### src/rtl/mirfak_alu_decode_pkg.sv
// Shared ALU control encodings, RV32I opcode/funct constants and the packed decode word.
// Included by the decode stage and the ALU so the encodings exist in one place only.
package mirfak_alu_decode_pkg;

    localparam logic [1:0] ALU_OP_ADDER   = 2'b00;
    localparam logic [1:0] ALU_OP_LOGIC   = 2'b01;
    localparam logic [1:0] ALU_OP_SHIFT   = 2'b10;
    localparam logic [1:0] ALU_OP_COMPARE = 2'b11;

    localparam logic ADDER_OP_ADD = 1'b0;
    localparam logic ADDER_OP_SUB = 1'b1;

    localparam logic [1:0] LOGIC_OP_AND = 2'b00;
    localparam logic [1:0] LOGIC_OP_OR  = 2'b01;
    localparam logic [1:0] LOGIC_OP_XOR = 2'b10;

    localparam logic [1:0] SHIFT_OP_LL = 2'b00;
    localparam logic [1:0] SHIFT_OP_LR = 2'b01;
    localparam logic [1:0] SHIFT_OP_AR = 2'b10;

    localparam logic COMPARE_LT  = 1'b0;
    localparam logic COMPARE_LTU = 1'b1;

    localparam logic [6:0] OPC_OP     = 7'b0110011;
    localparam logic [6:0] OPC_OP_IMM = 7'b0010011;
    localparam logic [6:0] OPC_LUI    = 7'b0110111;
    localparam logic [6:0] OPC_AUIPC  = 7'b0010111;

    localparam logic [2:0] F3_ADD_SUB = 3'b000;
    localparam logic [2:0] F3_SLL     = 3'b001;
    localparam logic [2:0] F3_SLT     = 3'b010;
    localparam logic [2:0] F3_SLTU    = 3'b011;
    localparam logic [2:0] F3_XOR     = 3'b100;
    localparam logic [2:0] F3_SRL_SRA = 3'b101;
    localparam logic [2:0] F3_OR      = 3'b110;
    localparam logic [2:0] F3_AND     = 3'b111;

    localparam logic [6:0] F7_BASE = 7'h00;
    localparam logic [6:0] F7_ALT  = 7'h20;

    typedef struct packed {
        logic        illegal;
        logic        rd_we;
        logic [4:0]  rd;
        logic [1:0]  alu_op;
        logic        compare_op;
        logic [1:0]  shift_op;
        logic [1:0]  logic_op;
        logic        adder_op;
        logic [31:0] b;
        logic [31:0] a;
    } alu_ctrl_t;

    function automatic logic [31:0] sext_i_imm(input logic [31:0] inst);
        return {{20{inst[31]}}, inst[31:20]};
    endfunction

endpackage

### src/rtl/mirfak_skid_buffer.sv
// Generic 2-entry valid/ready skid buffer: output register plus one skid slot,
// with ready_o driven straight from a flop.
module mirfak_skid_buffer #(
    parameter int unsigned WIDTH      = 32,
    parameter bit          RESET_DATA = 1'b1
) (
    input  logic             clk_i,
    input  logic             rst_i,
    input  logic             flush_i,
    input  logic             valid_i,
    output logic             ready_o,
    input  logic [WIDTH-1:0] data_i,
    output logic             valid_o,
    input  logic             ready_i,
    output logic [WIDTH-1:0] data_o
);

    logic             out_valid_q, out_valid_d;
    logic             skid_valid_q, skid_valid_d;
    logic             ready_q, ready_d;
    logic [WIDTH-1:0] out_data_q, out_data_d;
    logic [WIDTH-1:0] skid_data_q, skid_data_d;
    logic             accept, consume;

    assign accept  = valid_i & ready_q;
    assign consume = out_valid_q & ready_i;

    always_comb begin
        out_valid_d  = out_valid_q;
        skid_valid_d = skid_valid_q;
        out_data_d   = out_data_q;
        skid_data_d  = skid_data_q;
        if (flush_i) begin
            out_valid_d  = 1'b0;
            skid_valid_d = 1'b0;
        end else if (!out_valid_q || consume) begin
            // ready_q is low while the skid slot is full, so no accept can race the refill.
            if (skid_valid_q) begin
                out_valid_d  = 1'b1;
                out_data_d   = skid_data_q;
                skid_valid_d = 1'b0;
            end else begin
                out_valid_d = accept;
                if (accept) begin
                    out_data_d = data_i;
                end
            end
        end else if (accept) begin
            skid_valid_d = 1'b1;
            skid_data_d  = data_i;
        end
        ready_d = !skid_valid_d;
    end

    always_ff @(posedge clk_i or posedge rst_i) begin
        if (rst_i) begin
            out_valid_q  <= 1'b0;
            skid_valid_q <= 1'b0;
            ready_q      <= 1'b1;
        end else begin
            out_valid_q  <= out_valid_d;
            skid_valid_q <= skid_valid_d;
            ready_q      <= ready_d;
        end
    end

    if (RESET_DATA) begin : g_data_rst
        always_ff @(posedge clk_i or posedge rst_i) begin
            if (rst_i) begin
                out_data_q  <= '0;
                skid_data_q <= '0;
            end else begin
                out_data_q  <= out_data_d;
                skid_data_q <= skid_data_d;
            end
        end
    end else begin : g_data_nrst
        always_ff @(posedge clk_i) begin
            out_data_q  <= out_data_d;
            skid_data_q <= skid_data_d;
        end
    end

    assign ready_o = ready_q;
    assign valid_o = out_valid_q;
    assign data_o  = out_data_q;

endmodule

### src/rtl/mirfak_alu_decode.sv
// RV32I OP/OP-IMM/LUI/AUIPC decode stage: builds the ALU control word combinationally
// and registers it through a skid buffer toward the execute stage.
module mirfak_alu_decode
    import mirfak_alu_decode_pkg::*;
#(
    parameter bit RESET_PC_ZERO = 1'b1
) (
    input  logic        clk_i,
    input  logic        rst_i,
    input  logic        flush_i,
    input  logic        valid_i,
    output logic        ready_o,
    input  logic [31:0] instruction_i,
    input  logic [31:0] pc_i,
    input  logic [31:0] rs1_data_i,
    input  logic [31:0] rs2_data_i,
    output logic        valid_o,
    input  logic        ready_i,
    output logic [31:0] operand_a_o,
    output logic [31:0] operand_b_o,
    output logic        adder_op_o,
    output logic [1:0]  logic_op_o,
    output logic [1:0]  shift_op_o,
    output logic        compare_op_o,
    output logic [1:0]  alu_op_o,
    output logic [4:0]  rd_o,
    output logic        rd_we_o,
    output logic        illegal_o
);

    localparam int unsigned CtrlWidth = $bits(alu_ctrl_t);

    alu_ctrl_t  dec_ctrl;
    alu_ctrl_t  out_ctrl;
    logic [6:0] opcode, funct7;
    logic [2:0] funct3;
    logic [4:0] rd;
    logic       is_imm, f7_base, f7_alt, legal;

    assign opcode  = instruction_i[6:0];
    assign rd      = instruction_i[11:7];
    assign funct3  = instruction_i[14:12];
    assign funct7  = instruction_i[31:25];
    assign is_imm  = (opcode == OPC_OP_IMM);
    assign f7_base = (funct7 == F7_BASE);
    assign f7_alt  = (funct7 == F7_ALT);

    always_comb begin
        dec_ctrl = '0;
        legal    = 1'b0;
        unique case (opcode)
            OPC_OP, OPC_OP_IMM: begin
                dec_ctrl.a = rs1_data_i;
                dec_ctrl.b = is_imm ? sext_i_imm(instruction_i) : rs2_data_i;
                // For OP-IMM, funct7 is part of the immediate except on shifts.
                case (funct3)
                    F3_ADD_SUB: begin
                        dec_ctrl.alu_op   = ALU_OP_ADDER;
                        dec_ctrl.adder_op = (!is_imm && f7_alt) ? ADDER_OP_SUB : ADDER_OP_ADD;
                        legal             = is_imm || f7_base || f7_alt;
                    end
                    F3_SLL: begin
                        dec_ctrl.alu_op   = ALU_OP_SHIFT;
                        dec_ctrl.shift_op = SHIFT_OP_LL;
                        legal             = f7_base;
                    end
                    F3_SLT: begin
                        dec_ctrl.alu_op     = ALU_OP_COMPARE;
                        dec_ctrl.compare_op = COMPARE_LT;
                        legal               = is_imm || f7_base;
                    end
                    F3_SLTU: begin
                        dec_ctrl.alu_op     = ALU_OP_COMPARE;
                        dec_ctrl.compare_op = COMPARE_LTU;
                        legal               = is_imm || f7_base;
                    end
                    F3_XOR: begin
                        dec_ctrl.alu_op   = ALU_OP_LOGIC;
                        dec_ctrl.logic_op = LOGIC_OP_XOR;
                        legal             = is_imm || f7_base;
                    end
                    F3_SRL_SRA: begin
                        dec_ctrl.alu_op   = ALU_OP_SHIFT;
                        dec_ctrl.shift_op = f7_alt ? SHIFT_OP_AR : SHIFT_OP_LR;
                        legal             = f7_base || f7_alt;
                    end
                    F3_OR: begin
                        dec_ctrl.alu_op   = ALU_OP_LOGIC;
                        dec_ctrl.logic_op = LOGIC_OP_OR;
                        legal             = is_imm || f7_base;
                    end
                    default: begin
                        dec_ctrl.alu_op   = ALU_OP_LOGIC;
                        dec_ctrl.logic_op = LOGIC_OP_AND;
                        legal             = is_imm || f7_base;
                    end
                endcase
            end
            OPC_LUI: begin
                dec_ctrl.b = {instruction_i[31:12], 12'b0};
                legal      = 1'b1;
            end
            OPC_AUIPC: begin
                dec_ctrl.a = pc_i;
                dec_ctrl.b = {instruction_i[31:12], 12'b0};
                legal      = 1'b1;
            end
            default: legal = 1'b0;
        endcase
        // Illegal entries carry only the flag and rd; operands and op fields are zeroed.
        if (!legal) begin
            dec_ctrl         = '0;
            dec_ctrl.illegal = 1'b1;
        end
        dec_ctrl.rd    = rd;
        dec_ctrl.rd_we = legal && (rd != 5'd0);
    end

    mirfak_skid_buffer #(
        .WIDTH      (CtrlWidth),
        .RESET_DATA (RESET_PC_ZERO)
    ) u_skid (
        .clk_i   (clk_i),
        .rst_i   (rst_i),
        .flush_i (flush_i),
        .valid_i (valid_i),
        .ready_o (ready_o),
        .data_i  (dec_ctrl),
        .valid_o (valid_o),
        .ready_i (ready_i),
        .data_o  (out_ctrl)
    );

    assign operand_a_o  = out_ctrl.a;
    assign operand_b_o  = out_ctrl.b;
    assign adder_op_o   = out_ctrl.adder_op;
    assign logic_op_o   = out_ctrl.logic_op;
    assign shift_op_o   = out_ctrl.shift_op;
    assign compare_op_o = out_ctrl.compare_op;
    assign alu_op_o     = out_ctrl.alu_op;
    assign rd_o         = out_ctrl.rd;
    assign rd_we_o      = out_ctrl.rd_we;
    assign illegal_o    = out_ctrl.illegal;

endmodule

### config.mk
export PLATFORM = ihp-sg13g2
export DESIGN_NAME = mirfak_alu_decode
export DESIGN_NICKNAME = d
export VERILOG_FILES = /design/src/rtl/mirfak_alu_decode_pkg.sv /design/src/rtl/mirfak_skid_buffer.sv /design/src/rtl/mirfak_alu_decode.sv
export SDC_FILE = /design/constraint.sdc
export NUM_CORES = 1
export LEC_CHECK = 0
export BUFFER_PORTS_ARGS = -buffer_cell sg13g2_buf_4
export CAP_MARGIN = 0
export CELL_PAD_IN_SITES_DETAIL_PLACEMENT = 0
export CELL_PAD_IN_SITES_GLOBAL_PLACEMENT = 1
export CORE_MARGIN = 30
export CORE_UTILIZATION = 43
export DETAILED_ROUTE_END_ITERATION = 8
export GPL_TIMING_DRIVEN = 0
export PLACE_DENSITY = 0.84
export REMOVE_ABC_BUFFERS = 1
export SYNTH_ARGS = -nofsm -noshare
export SYNTH_HDL_FRONTEND = slang
export SYNTH_SLANG_ARGS = --single-unit
export TNS_END_PERCENT = 10
### constraint.sdc
create_clock -name clk_i -period 4 [get_ports clk_i]
set_clock_uncertainty 0.15 [all_clocks]
set_input_delay 0.6 -clock clk_i [delete_from_list [all_inputs] [get_ports clk_i]]
set_output_delay 0.6 -clock clk_i [all_outputs]
set_load 0.03 [all_outputs]
==> impl_results.md, run 1 <==
- Status: finished, violations left
- Failing checks: fanout limit
- Full die area: between 60000 and 70000 sq um
- Final Hold Viols: 0
- Via count: between 8000 and 9000
- Final Max Tran Viols: 0
- Path type of the worst setup path: register to register
- P_leak: around 1100 nW
- Req. time, crit path: between 4000 and 5000 ps
- Part of the power in registers: 0.510
- Largest net degree at the start of global routing: 17
- Num CTS Buffers: just under 50
- Largest area contributor in the netlist: dfrbpq_1
- Metal4 wire len: around 1800 um
- Placed wire-length estimate: 37270 um
- Commonest cells after routing, fill and taps aside: buf_4, buf_1, dfrbpq_1
- Peak supply drop: just over 4000 uV
- Top cell type's share of synthesized area: 0.5009
- Post-CTS Resized: 0
- Setup crit start kind: register
- RSZ-0062 raised after global routing: false
- Core box area: 36110 sq um
- P_int: between 3 and 4 mW
- Placer congestion estimate: roughly 0.55
- Final nets: between 1000 and 1500
- R2R cell count: 13
- First-pass GRT wire length: between 60000 and 70000 um
- Yosys reg bits: 161
- Starting density of the core: 0.4361
- Power Total: ~4.7 mW
- Synthesis warning total: 1
- CTS max path bufs: 3
- Syn_area_per_cell: 15.50 sq um
- Max-cap violation count: 0
- Pwr dens: ~220 nW/um^2
- Post-CTS Hold Buffers: 0
- Pre-antenna DRT Iters: 5
- Total number of H-tree levels: 5
- Tapcell Cnt: 0
- Clock Power Share: 0.374
- Min-delay worst type: register to register
- Slew margin rel.: 0.7980
- Synth top area cells: dfrbpq_1, o21ai_1, nand2_1, a22oi_1, buf_1
- CTS root buf: buf_8
- Grt total ovfl: 0
- CTS clk-pin slew, worst paths: roughly 30 ps
- DRC violations left: 0
- Most common cell after layout, fill and taps aside: buf_4
- Max layer used: Metal5
- Final worst-path cycle share: 0.7088
- WL final: about 47000 um
- Worst r2r src: u_skid.skid_valid_q
- WP data arrival: approximately 2900 ps
- Seq/Total Area, Yosys: 0.5009
- Worst R2R End: u_skid.data_o[26]
- Post-DR vias/cell: 6.444
- Vias in the first global route: between 8000 and 9000
- Total track usage: 0.09714
- Total setup buffers inserted after CTS: 0
- WL Metal2: 24850 um
- Share of layout cells above drive strength 1: 0.2188
- ANT cells: 0
- Fmax: 352.7 MHz
- Die height: approximately 250 um
- R2r setup slk: about 1200 ps
- Post-route minimum period: ~2800 ps
- DR WL/cell: ~35 um
- Worst-path fanout max: 8
- Metal3 wire length: between 20000 and 25000 um
- Critical Path Start: u_skid.skid_valid_q
- Synth unique cells: 30
- IO Count: 214
- Worst-Skew Late Latency: ~380 ps
- Final core occ: 0.5733
- Die X: 251.4 um
- Final hold slack: between 100 and 150 ps
- Worst Tran Pin Value: 506.6 ps
- Max-fanout violation count: 1
- Final setup fails: 0
- Combinational group share of total power: 0.116
- Critical Path Sink: u_skid.data_o[26]
- Fillers: between 2000 and 2500
- Switching power share of the total: 0.1933
- Antenna viol nets, final: 0
- Site row count: 50
- Initial antenna violation count: 0
- Initial DRC count: around 600
- Synthesized instance count: between 1000 and 1500
- CTS tree: built
- P_sw: ~0.9 mW
- Area growth, synth to finish: 31.46%
- I/O Buffers: about 210
- Cell Area, Synth: ~16000 sq um
- CTS sink cnt: 161
- Worst Setup End Kind: register
worst max-delay path, stage by stage (launching register included):
cell and delay, ps:
dfrbpq_1 170, buf_1 140, buf_1 140, buf_1 220, inv_1 110, buf_1 160, buf_1 210, a221oi_1 370
buf_1 210, buf_1 220, buf_1 190, buf_1 220, o21ai_1 90, a22oi_1 100
final cells by class:
cell class              count  area (sq um)  area share
repair buffers            379          4297      0.2076
flip-flops and latches    161          7887      0.3810
multi-input cells         702          6702      0.3238
inverters                  56         304.8     0.01473
clock inverters             1         5.443   0.0002630
clock buffers              49          1504     0.07266
synth_stat cells, drive strengths merged:
master,instances
nor3,47
mux2,10
nand2,115
nor2,66
nor2b,34
a21o,34
nand3b,7
and3,1
o21ai,151
or3,4
inv,56
dfrbpq,161
nand3,33
and2,34
nand4,4
nor4,8
nand2b,5
xnor2,1
a221oi,6
or4,5
buf,97
or2,3
a21oi,63
a22oi,71
state kept, by name, indices dropped and copies added (netlist names):
register / flops
u_skid.valid_o: 1
u_skid.skid_valid_q: 1
u_skid.ready_o: 1
u_skid.data_o: 79
u_skid.skid_data_q: 79
worst min path at each step:
| stage | startpoint | to | slack [ps] | cells past startpoint |
|---|---|---|---|---|
| finish | u_skid.skid_data_q[15] | u_skid.skid_data_q[15] | 130 | 2 |
| floorplan | u_skid.skid_data_q[77] | u_skid.skid_data_q[77] | 110 | 2 |
| global route | u_skid.skid_data_q[57] | u_skid.skid_data_q[57] | 140 | 2 |
| detailed placement | u_skid.skid_data_q[57] | u_skid.skid_data_q[57] | 130 | 2 |
| global placement | u_skid.skid_data_q[56] | u_skid.skid_data_q[56] | 120 | 2 |
| CTS | u_skid.skid_data_q[54] | u_skid.skid_data_q[54] | 130 | 2 |
kinds of logic (layout without fill, tap and decap cells):
| family | count (synthesis) | count (layout) | share of synthesized area |
|---|---|---|---|
| AO/OA/AOI/OAI | 325 | 325 | 0.2156 |
| XOR/XNOR | 1 | 1 | 0.0009219 |
| buffers and inverters | 153 | 485 | 0.07352 |
| flip-flops | 161 | 161 | 0.5009 |
| multiplexers | 10 | 10 | 0.01152 |
| AND/OR/NAND/NOR | 366 | 366 | 0.1975 |
power by group through the flow:
stage	registers [mW]	logic (mW)	clock network [mW]
after floorplan	2.48	0.174	0
after global placement	2.42	0.533	0
after detailed placement	2.39	0.543	0
after CTS	2.38	0.546	1.75
after global routing	2.38	0.585	1.82
final	2.38	0.541	1.74
metal layers:
| layer | vias up | GRT usage |
|---|---|---|
| Metal1 | 4304 | - |
| Metal2 | 4131 | 0.2499 |
| Metal3 | 239 | 0.1487 |
| Metal4 | 12 | 0.0008323 |
| Metal5 | - | 0 |
metrics by stage:
| step | TNS, ps | cells | setup slack, ps | instance area (sq um) |
|---|---|---|---|---|
| 5_1_grt | 0 | 1348 | 963.4 | 20700 |
| 2_1_floorplan | -106500 | 919 | -1631 | 14890 |
| 3_3_place_gp | -500970 | 1132 | -5163 | 17990 |
| 6_report | 0 | 1348 | 1165 | 20700 |
| 3_5_place_dp | 0 | 1298 | 893.5 | 19190 |
| 4_1_cts | 0 | 1348 | 1169 | 20700 |
Note: power is estimated with default switching activity, not from simulation.
==> run 2: changes to the inputs <==
==> constraint.sdc (replaced) <==
create_clock -name clk_i -period 2.7 [get_ports clk_i]
set_clock_uncertainty 0.15 [all_clocks]
set_input_delay 0.405 -clock clk_i [delete_from_list [all_inputs] [get_ports clk_i]]
set_output_delay 0.405 -clock clk_i [all_outputs]
set_load 0.03 [all_outputs]
==> impl_results.md, run 2 (synthesis gave the netlist of run 1 again) <==
- Status: finished, violations left (unchanged)
- Failing checks: fanout limit (unchanged)
- Setup crit start kind: input pin (was register)
- Die X: 251.4 um (unchanged)
- Worst Setup End Kind: register (unchanged)
- Fillers: 2022 (was 2025)
- I/O Buffers: 213 (unchanged)
- Peak supply drop: 6079 uV (was 4120 uV)
- CTS sink cnt: 161 (unchanged)
- Req. time, crit path: 2800 ps (was 4090 ps)
- Slew margin rel.: 0.8582 (was 0.7980)
- CTS tree: built (unchanged)
- Final setup fails: 0 (unchanged)
- Crit path largest cell delay: 370 ps (about the same)
- CTS root buf: buf_8 (unchanged)
- Worst-Skew Late Latency: 380 ps (about the same)
- Num CTS Buffers: 49 (unchanged)
- Antenna viol nets, final: 0 (unchanged)
- Pwr dens: 332.8 nW/um^2 (was 225.0 nW/um^2)
- Die height: 251.4 um (unchanged)
- Vias in the first global route: 8887 (was 8885)
- Final Max Tran Viols: 0 (unchanged)
- Final critical-path setup slack: 140.6 ps (was 1165 ps)
- CTS clk-pin slew, worst paths: 30 ps (about the same)
- Max-fanout violation count: 1 (unchanged)
- Worst Tran Pin Value: 355.4 ps (was 506.6 ps)
- Post-DR vias/cell: 6.442 (was 6.444)
- Starting density of the core: 0.4361 (unchanged)
- Grt total ovfl: 0 (unchanged)
- Worst-path fanout max: 8 (unchanged)
- Commonest cells after routing, fill and taps aside: buf_4, buf_1, dfrbpq_1 (unchanged)
- Max-cap violation count: 0 (unchanged)
- Finished Layout Cells: 1350 (was 1348)
- CP top delay family: buffers and inverters (unchanged)
- Min-delay worst type: input pin to register (was register to register)
- First-pass GRT wire length: 68260 um (was 68250 um)
- Initial DRC count: 637 (was 603)
- Core box area: 36110 sq um (unchanged)
- Initial antenna violation count: 0 (unchanged)
- Total track usage: 0.09716 (was 0.09714)
- DP Worst Slack: -211.5 ps (was 893.5 ps)
- Full die area: 63180 sq um (unchanged)
- WP data arrival: 2660 ps (was 2920 ps)
- Final nets: 1484 (was 1482)
- Inst Count DP: 1298 (unchanged)
- Bufs and invs on worst path: 8 (was 10)
- Crit path cell chain: buf_4 > buf_1 > buf_1 > nand2b_1 > buf_1 > buf_1 > a221oi_1 > a21o_1 > buf_1 > buf_1 > buf_1 > mux2_1 (was buf_1 > buf_1 > buf_1 > inv_1 > buf_1 > buf_1 > a221oi_1 > buf_1 > buf_1 > buf_1 > buf_1 > o21ai_1 > a22oi_1)
- Largest net degree at the start of global routing: 17 (unchanged)
- Area growth, synth to finish: 31.73% (was 31.46%)
- Post-route minimum period: approximately 2600 ps
- WL final: 46780 um (was 46790 um)
- Worst path slowest cell: a221oi_1 (unchanged)
- ANT cells: 0 (unchanged)
- P_leak: 1097 nW (was 1099 nW)
- RSZ-0062 raised after global routing: false (unchanged)
- Placer congestion estimate: 0.5482 (unchanged)
- Path type of the worst setup path: input pin to register (was register to register)
- Most frequent CP cell: buf_1 (unchanged)
- Pre-antenna DRT Iters: 5 (unchanged)
- Total number of H-tree levels: 5 (unchanged)
- CTS max path bufs: 3 (unchanged)
- Most common cell after layout, fill and taps aside: buf_4 (unchanged)
- Tapcell Cnt: 0 (unchanged)
- Final worst-path cycle share: 0.9479
- Share of layout cells above drive strength 1: 0.2230 (was 0.2188)
- Fmax: roughly 390 MHz
- Final Hold Viols: 0 (unchanged)
- IO Count: 214 (unchanged)
- DR WL/cell: 34.65 um (was 34.71 um)
- Via count: 8697 (was 8686)
- Site row count: 50 (unchanged)
- DRC violations left: 0 (unchanged)
- Placed wire-length estimate: 37270 um (unchanged)
run 2: layer usage:
metal,vias to the layer above,track usage,wire [um]
Metal5,-,0,24
Metal4,4,0.0008323,1560
Metal2,4141,0.2499,25010
Metal1,4315,-,-
Metal3,237,0.1488,20180
run 2: layout make-up:
cell class                 instances  area [sq um]  area share
clock buffer                      49          1504     0.07251
clock inverter                     1         5.443   0.0002624
inverter                          56         304.8     0.01469
multi-input combinational        702          6713      0.3236
sequential                       161          7887      0.3802
timing repair buffer             381          4329      0.2087
run 2: worst paths after layout:
kind                                             start                     end  slack (ps)  cells past startpoint
worst max-delay path                 instruction_i[13]  u_skid.skid_data_q[78]         140                     12
worst min-delay path                 instruction_i[11]  u_skid.skid_data_q[76]          90                      2
worst max register to register     u_skid.skid_valid_q       u_skid.data_o[46]         250                     14
worst min register to register  u_skid.skid_data_q[66]  u_skid.skid_data_q[66]         130                      2
max in group asynchronous                        rst_i        u_skid.data_o[0]        1340                      6
min in group asynchronous                        rst_i        u_skid.data_o[8]         450                      4
run 2: stage by stage:
stage | hold WS (ps) | util | power (mW) | TNS (ps) | area (sq um)
floorplan | 112.4 | - | 3.935 | -332480 | 14890
global placement | 121.2 | 0.4981 | 4.373 | -854260 | 17990
detailed placement | 126.1 | 0.5315 | 4.349 | -3114 | 19190
CTS | 6.657 | 0.5735 | 6.917 | 0 | 20710
global route | 54.07 | 0.5745 | 7.103 | 0 | 20740
finish | 87.02 | 0.5745 | 6.904 | 0 | 20740
run 2: what timing repair did:
item                                    4_1_cts  5_1_grt
hold buffers                                  0        1
gates cloned                                  0        0
endpoints found under the setup margin       12       32
pin swaps                                     1        0
setup buffers                                 1        0
resized for setup                             0        6
endpoints found under the hold margin         0        1
run 2: power breakdown:
group          switching, mW  internal (mW)  total, mW
Clock                  0.822           1.76       2.58
Sequential            0.0610           3.46       3.52
Combinational          0.454          0.349      0.804
==> run 3: changes to the inputs <==
--- a/config.mk
+++ b/config.mk
@@ -5,12 +5,13 @@
 export SDC_FILE = /design/constraint.sdc
 export NUM_CORES = 1
 export LEC_CHECK = 0
+export ABC_AREA = 1
 export BUFFER_PORTS_ARGS = -buffer_cell sg13g2_buf_4
 export CAP_MARGIN = 0
 export CELL_PAD_IN_SITES_DETAIL_PLACEMENT = 0
 export CELL_PAD_IN_SITES_GLOBAL_PLACEMENT = 1
 export CORE_MARGIN = 30
-export CORE_UTILIZATION = 43
+export CORE_UTILIZATION = 42
 export DETAILED_ROUTE_END_ITERATION = 8
 export GPL_TIMING_DRIVEN = 0
 export PLACE_DENSITY = 0.84
==> impl_results.md, run 3 <==
- CTS clk-pin slew, worst paths: 30 ps (about the same)
- WP data arrival: 2520 ps (was 2660 ps)
- Cell Area, Synth: 15470 sq um (was 15750 sq um)
- P_sw: 1.343 mW (was 1.337 mW)
- Die X: 251.9 um (was 251.4 um)
- Peak supply drop: 7100 uV (was 6079 uV)
- Synth unique cells: 24 (was 30)
- Post-route minimum period: 2437 ps (was 2559 ps)
- Area growth, synth to finish: 30.71% (was 31.73%)
- Area of the multi-input gates: 5955 sq um (was 6713 sq um)
- Vias in the first global route: 8545 (was 8887)
- Commonest cells after routing, fill and taps aside: nand2_1, buf_4, dfrbpq_1 (was buf_4, buf_1, dfrbpq_1)
- Seq/Total Area, Yosys: 0.5100 (was 0.5009)
- Top cell type's share of synthesized area: 0.5100 (was 0.5009)
- Largest area contributor in the netlist: dfrbpq_1 (unchanged)
- Die height: 251.9 um (was 251.4 um)
- Full die area: 63450 sq um (was 63180 sq um)
- I/O Buffers: 213 (unchanged)
- Failing checks: fanout limit (unchanged)
- Hold depth: 3 (was 2)
- Fmax: 410.3 MHz (was 390.7 MHz)
- Worst Tran Pin Value: 313.5 ps (was 355.4 ps)
- Worst-Skew Late Latency: 370 ps (was 380 ps)
- Req. time, crit path: 2780 ps (was 2800 ps)
- R2R cell count: 15 (was 14)
- Worst path slowest cell: dfrbpq_1 (was a221oi_1)
- Crit path cell chain: buf_2 > buf_2 > buf_2 > o21ai_1 > nor2_1 > buf_1 > buf_2 > inv_2 > buf_1 > buf_1 > buf_1 > buf_1 > buf_2 > a21oi_1 > a22oi_1 (was buf_4 > buf_1 > buf_1 > nand2b_1 > buf_1 > buf_1 > a221oi_1 > a21o_1 > buf_1 > buf_1 > buf_1 > mux2_1)
- Pre-antenna DRT Iters: 4 (was 5)
- Power Total: 7.128 mW (was 6.904 mW)
- Final worst-path cycle share: 0.9026 (was 0.9479)
- WL final: 42630 um (was 46780 um)
- Placer congestion estimate: 0.5467 (was 0.5482)
- Worst Setup End Kind: register (unchanged)
- Grt Metal4 use: 0.0009688 (was 0.0008323)
- CTS root buf: buf_8 (unchanged)
- Pwr dens: 352.6 nW/um^2 (was 332.8 nW/um^2)
- Synth top area cells: dfrbpq_1, nand2_1, nand3_1, o21ai_1, inv_1 (was dfrbpq_1, o21ai_1, nand2_1, a22oi_1, buf_1)
- Metal2 usage: 0.2158 (was 0.2499)
- DRC violations left: 0 (unchanged)
- IO Count: 214 (unchanged)
- Max-cap violation count: 0 (unchanged)
- Initial antenna violation count: 0 (unchanged)
- Clock Power Share: 0.361 (was 0.374)
- Core box area: 36200 sq um (was 36110 sq um)
- Metal3 Usage GRT: 0.1463 (was 0.1488)
- Final nets: 1523 (was 1484)
- RSZ-0062 raised after global routing: false (unchanged)
- Num CTS Buffers: 49 (unchanged)
- Final setup fails: 0 (unchanged)
- P_leak: 1142 nW (was 1097 nW)
- Antenna viol nets, final: 0 (unchanged)
- Final Max Tran Viols: 0 (unchanged)
- Commonest cells in the netlist: nand2_1, dfrbpq_1, nand3_1, inv_1, o21ai_1 (was dfrbpq_1, o21ai_1, nand2_1, a22oi_1, buf_1)
- Post-DR vias/cell: 5.842 (was 6.442)
- Switching power share of the total: 0.1884 (was 0.1937)
- Total number of H-tree levels: 5 (unchanged)
- Via count: 8114 (was 8697)
- Area post-placement: 18680 sq um (was 19190 sq um)
- CTS sink cnt: 161 (unchanged)
- Synthesis warning total: 1 (unchanged)
- Synthesized instance count: 1057 (was 1016)
- Final Instance Area: 20220 sq um (was 20740 sq um)
- Total track usage: 0.08897 (was 0.09716)
- Sequential cell area: 7887 sq um (unchanged)
- CTS max path bufs: 3 (unchanged)
- Crit path largest cell delay: 250 ps (was 370 ps)
- Initial DRC count: 471 (was 637)
- Fillers: 2053 (was 2022)
- CTS tree: built (unchanged)
- Slew margin rel.: 0.8750 (was 0.8582)
- Placed wire-length estimate: 33730 um (was 37270 um)
- DR WL/cell: 30.69 um (was 34.65 um)
- Tapcell Cnt: 0 (unchanged)
- Final Hold Viols: 0 (unchanged)
- Path type of the worst setup path: register to register (was input pin to register)
- Busiest layer in global routing: Metal2 (unchanged)
- Status: finished, violations left (unchanged)
- Part of the power in registers: 0.529 (was 0.510)
- Worst-path fanout max: 8 (unchanged)
- Syn_area_per_cell: 14.63 sq um (was 15.50 sq um)
- Largest net degree at the start of global routing: 17 (unchanged)
- Most common cell after layout, fill and taps aside: nand2_1 (was buf_4)
- First-pass GRT wire length: 63040 um (was 68260 um)
- Synth Flop Type: dfrbpq_1 (unchanged)
- Site row count: 50 (unchanged)
- Yosys reg bits: 161 (unchanged)
- Combinational group share of total power: 0.111 (was 0.116)
- Setup crit start kind: register (was input pin)
- Share of layout cells above drive strength 1: 0.2181 (was 0.2230)
- Starting density of the core: 0.4273 (was 0.4361)
- Grt total ovfl: 0 (unchanged)
- Top-count cell post-synth: nand2_1 (was dfrbpq_1)
- Max-fanout violation count: 1 (unchanged)
- Min-delay worst type: input pin to register (unchanged)
- P_int: 5.784 mW (was 5.565 mW)
- ANT cells: 0 (unchanged)
[run 3: changes by cell type in the layout (fill, tap and decap cells not counted), sizes merged, moves of 33 or more]
cell / delta
nand2: +181
nand3: +91
inv: +70
o21ai: -54
nor3: -41
a22oi: -37
a21o: -34
and2: -33
nor2: -33
[run 3: final cells by class]
cell class	instances	share of cell area
clock buffers	49	0.07440
clock inverters	1	0.0002693
inverters	126	0.03518
multi-input cells	696	0.2946
flip-flops and latches	161	0.3901
repair buffers	356	0.2054
[run 3: power by group through the flow]
stage / Sequential, mW / Combinational (mW) / Clock, mW
2_1_floorplan: 3.92 / 0.270 / 0
6_report: 3.77 / 0.789 / 2.57
3_3_place_gp: 3.83 / 0.755 / 0
4_1_cts: 3.77 / 0.798 / 2.59
3_5_place_dp: 3.79 / 0.793 / 0
5_1_grt: 3.79 / 0.865 / 2.69
[run 3: repair_timing]
item	4_1_cts	5_1_grt
setup buffers	0	0
endpoints found under the setup margin	11	42
pin swaps	0	0
hold buffers	0	1
resized for setup	2	6
hold endpoints to repair	0	2
[run 3: logic make-up (layout without fill, tap and decap cells)]
family                 after synthesis  count (layout)  synth area share
buffers and inverters              200             532            0.1050
AO/OA/AOI/OAI                      199             199            0.1206
AND/OR/NAND/NOR                    490             490            0.2561
multiplexers                         7               7          0.008213
flip-flops                         161             161            0.5100
[run 3: per-layer routing]
layer	wire length [um]	vias up
Metal5	0	-
Metal4	1110	0
Metal3	19670	138
Metal2	21850	3758
Metal1	-	4218
[run 3: worst paths after layout]
path	startpoint	to	slack (ps)
min in group asynchronous	rst_i	u_skid.skid_data_q[64]	380
hold reg to reg	u_skid.skid_data_q[78]	u_skid.skid_data_q[78]	140
setup reg to reg	u_skid.skid_valid_q	u_skid.data_o[59]	260
max in group asynchronous	rst_i	u_skid.data_o[59]	1240
hold / removal	instruction_i[8]	u_skid.skid_data_q[73]	100
setup / recovery	u_skid.skid_valid_q	u_skid.data_o[59]	260
[run 3: critical path, delay by kind of cell, from the launching register on]
family / cells / cell delay [ps]
buf+inv: 11 / 1530
compound gates: 3 / 310
flops: 1 / 250
simple gates: 1 / 60
[run 3: through the flow]
step                setup slack, ps  cells  TNS, ps    util  hold slack [ps]
global placement              -2149   1196  -535910  0.4875            128.5
global route                  42.49   1389        0  0.5585            70.32
floorplan                    -802.6    983  -146880       -            117.9
detailed placement           -256.9   1338   -10150  0.5159            132.4
CTS                           50.66   1388        0  0.5577            1.852
finish                        263.0   1389        0  0.5585            97.48
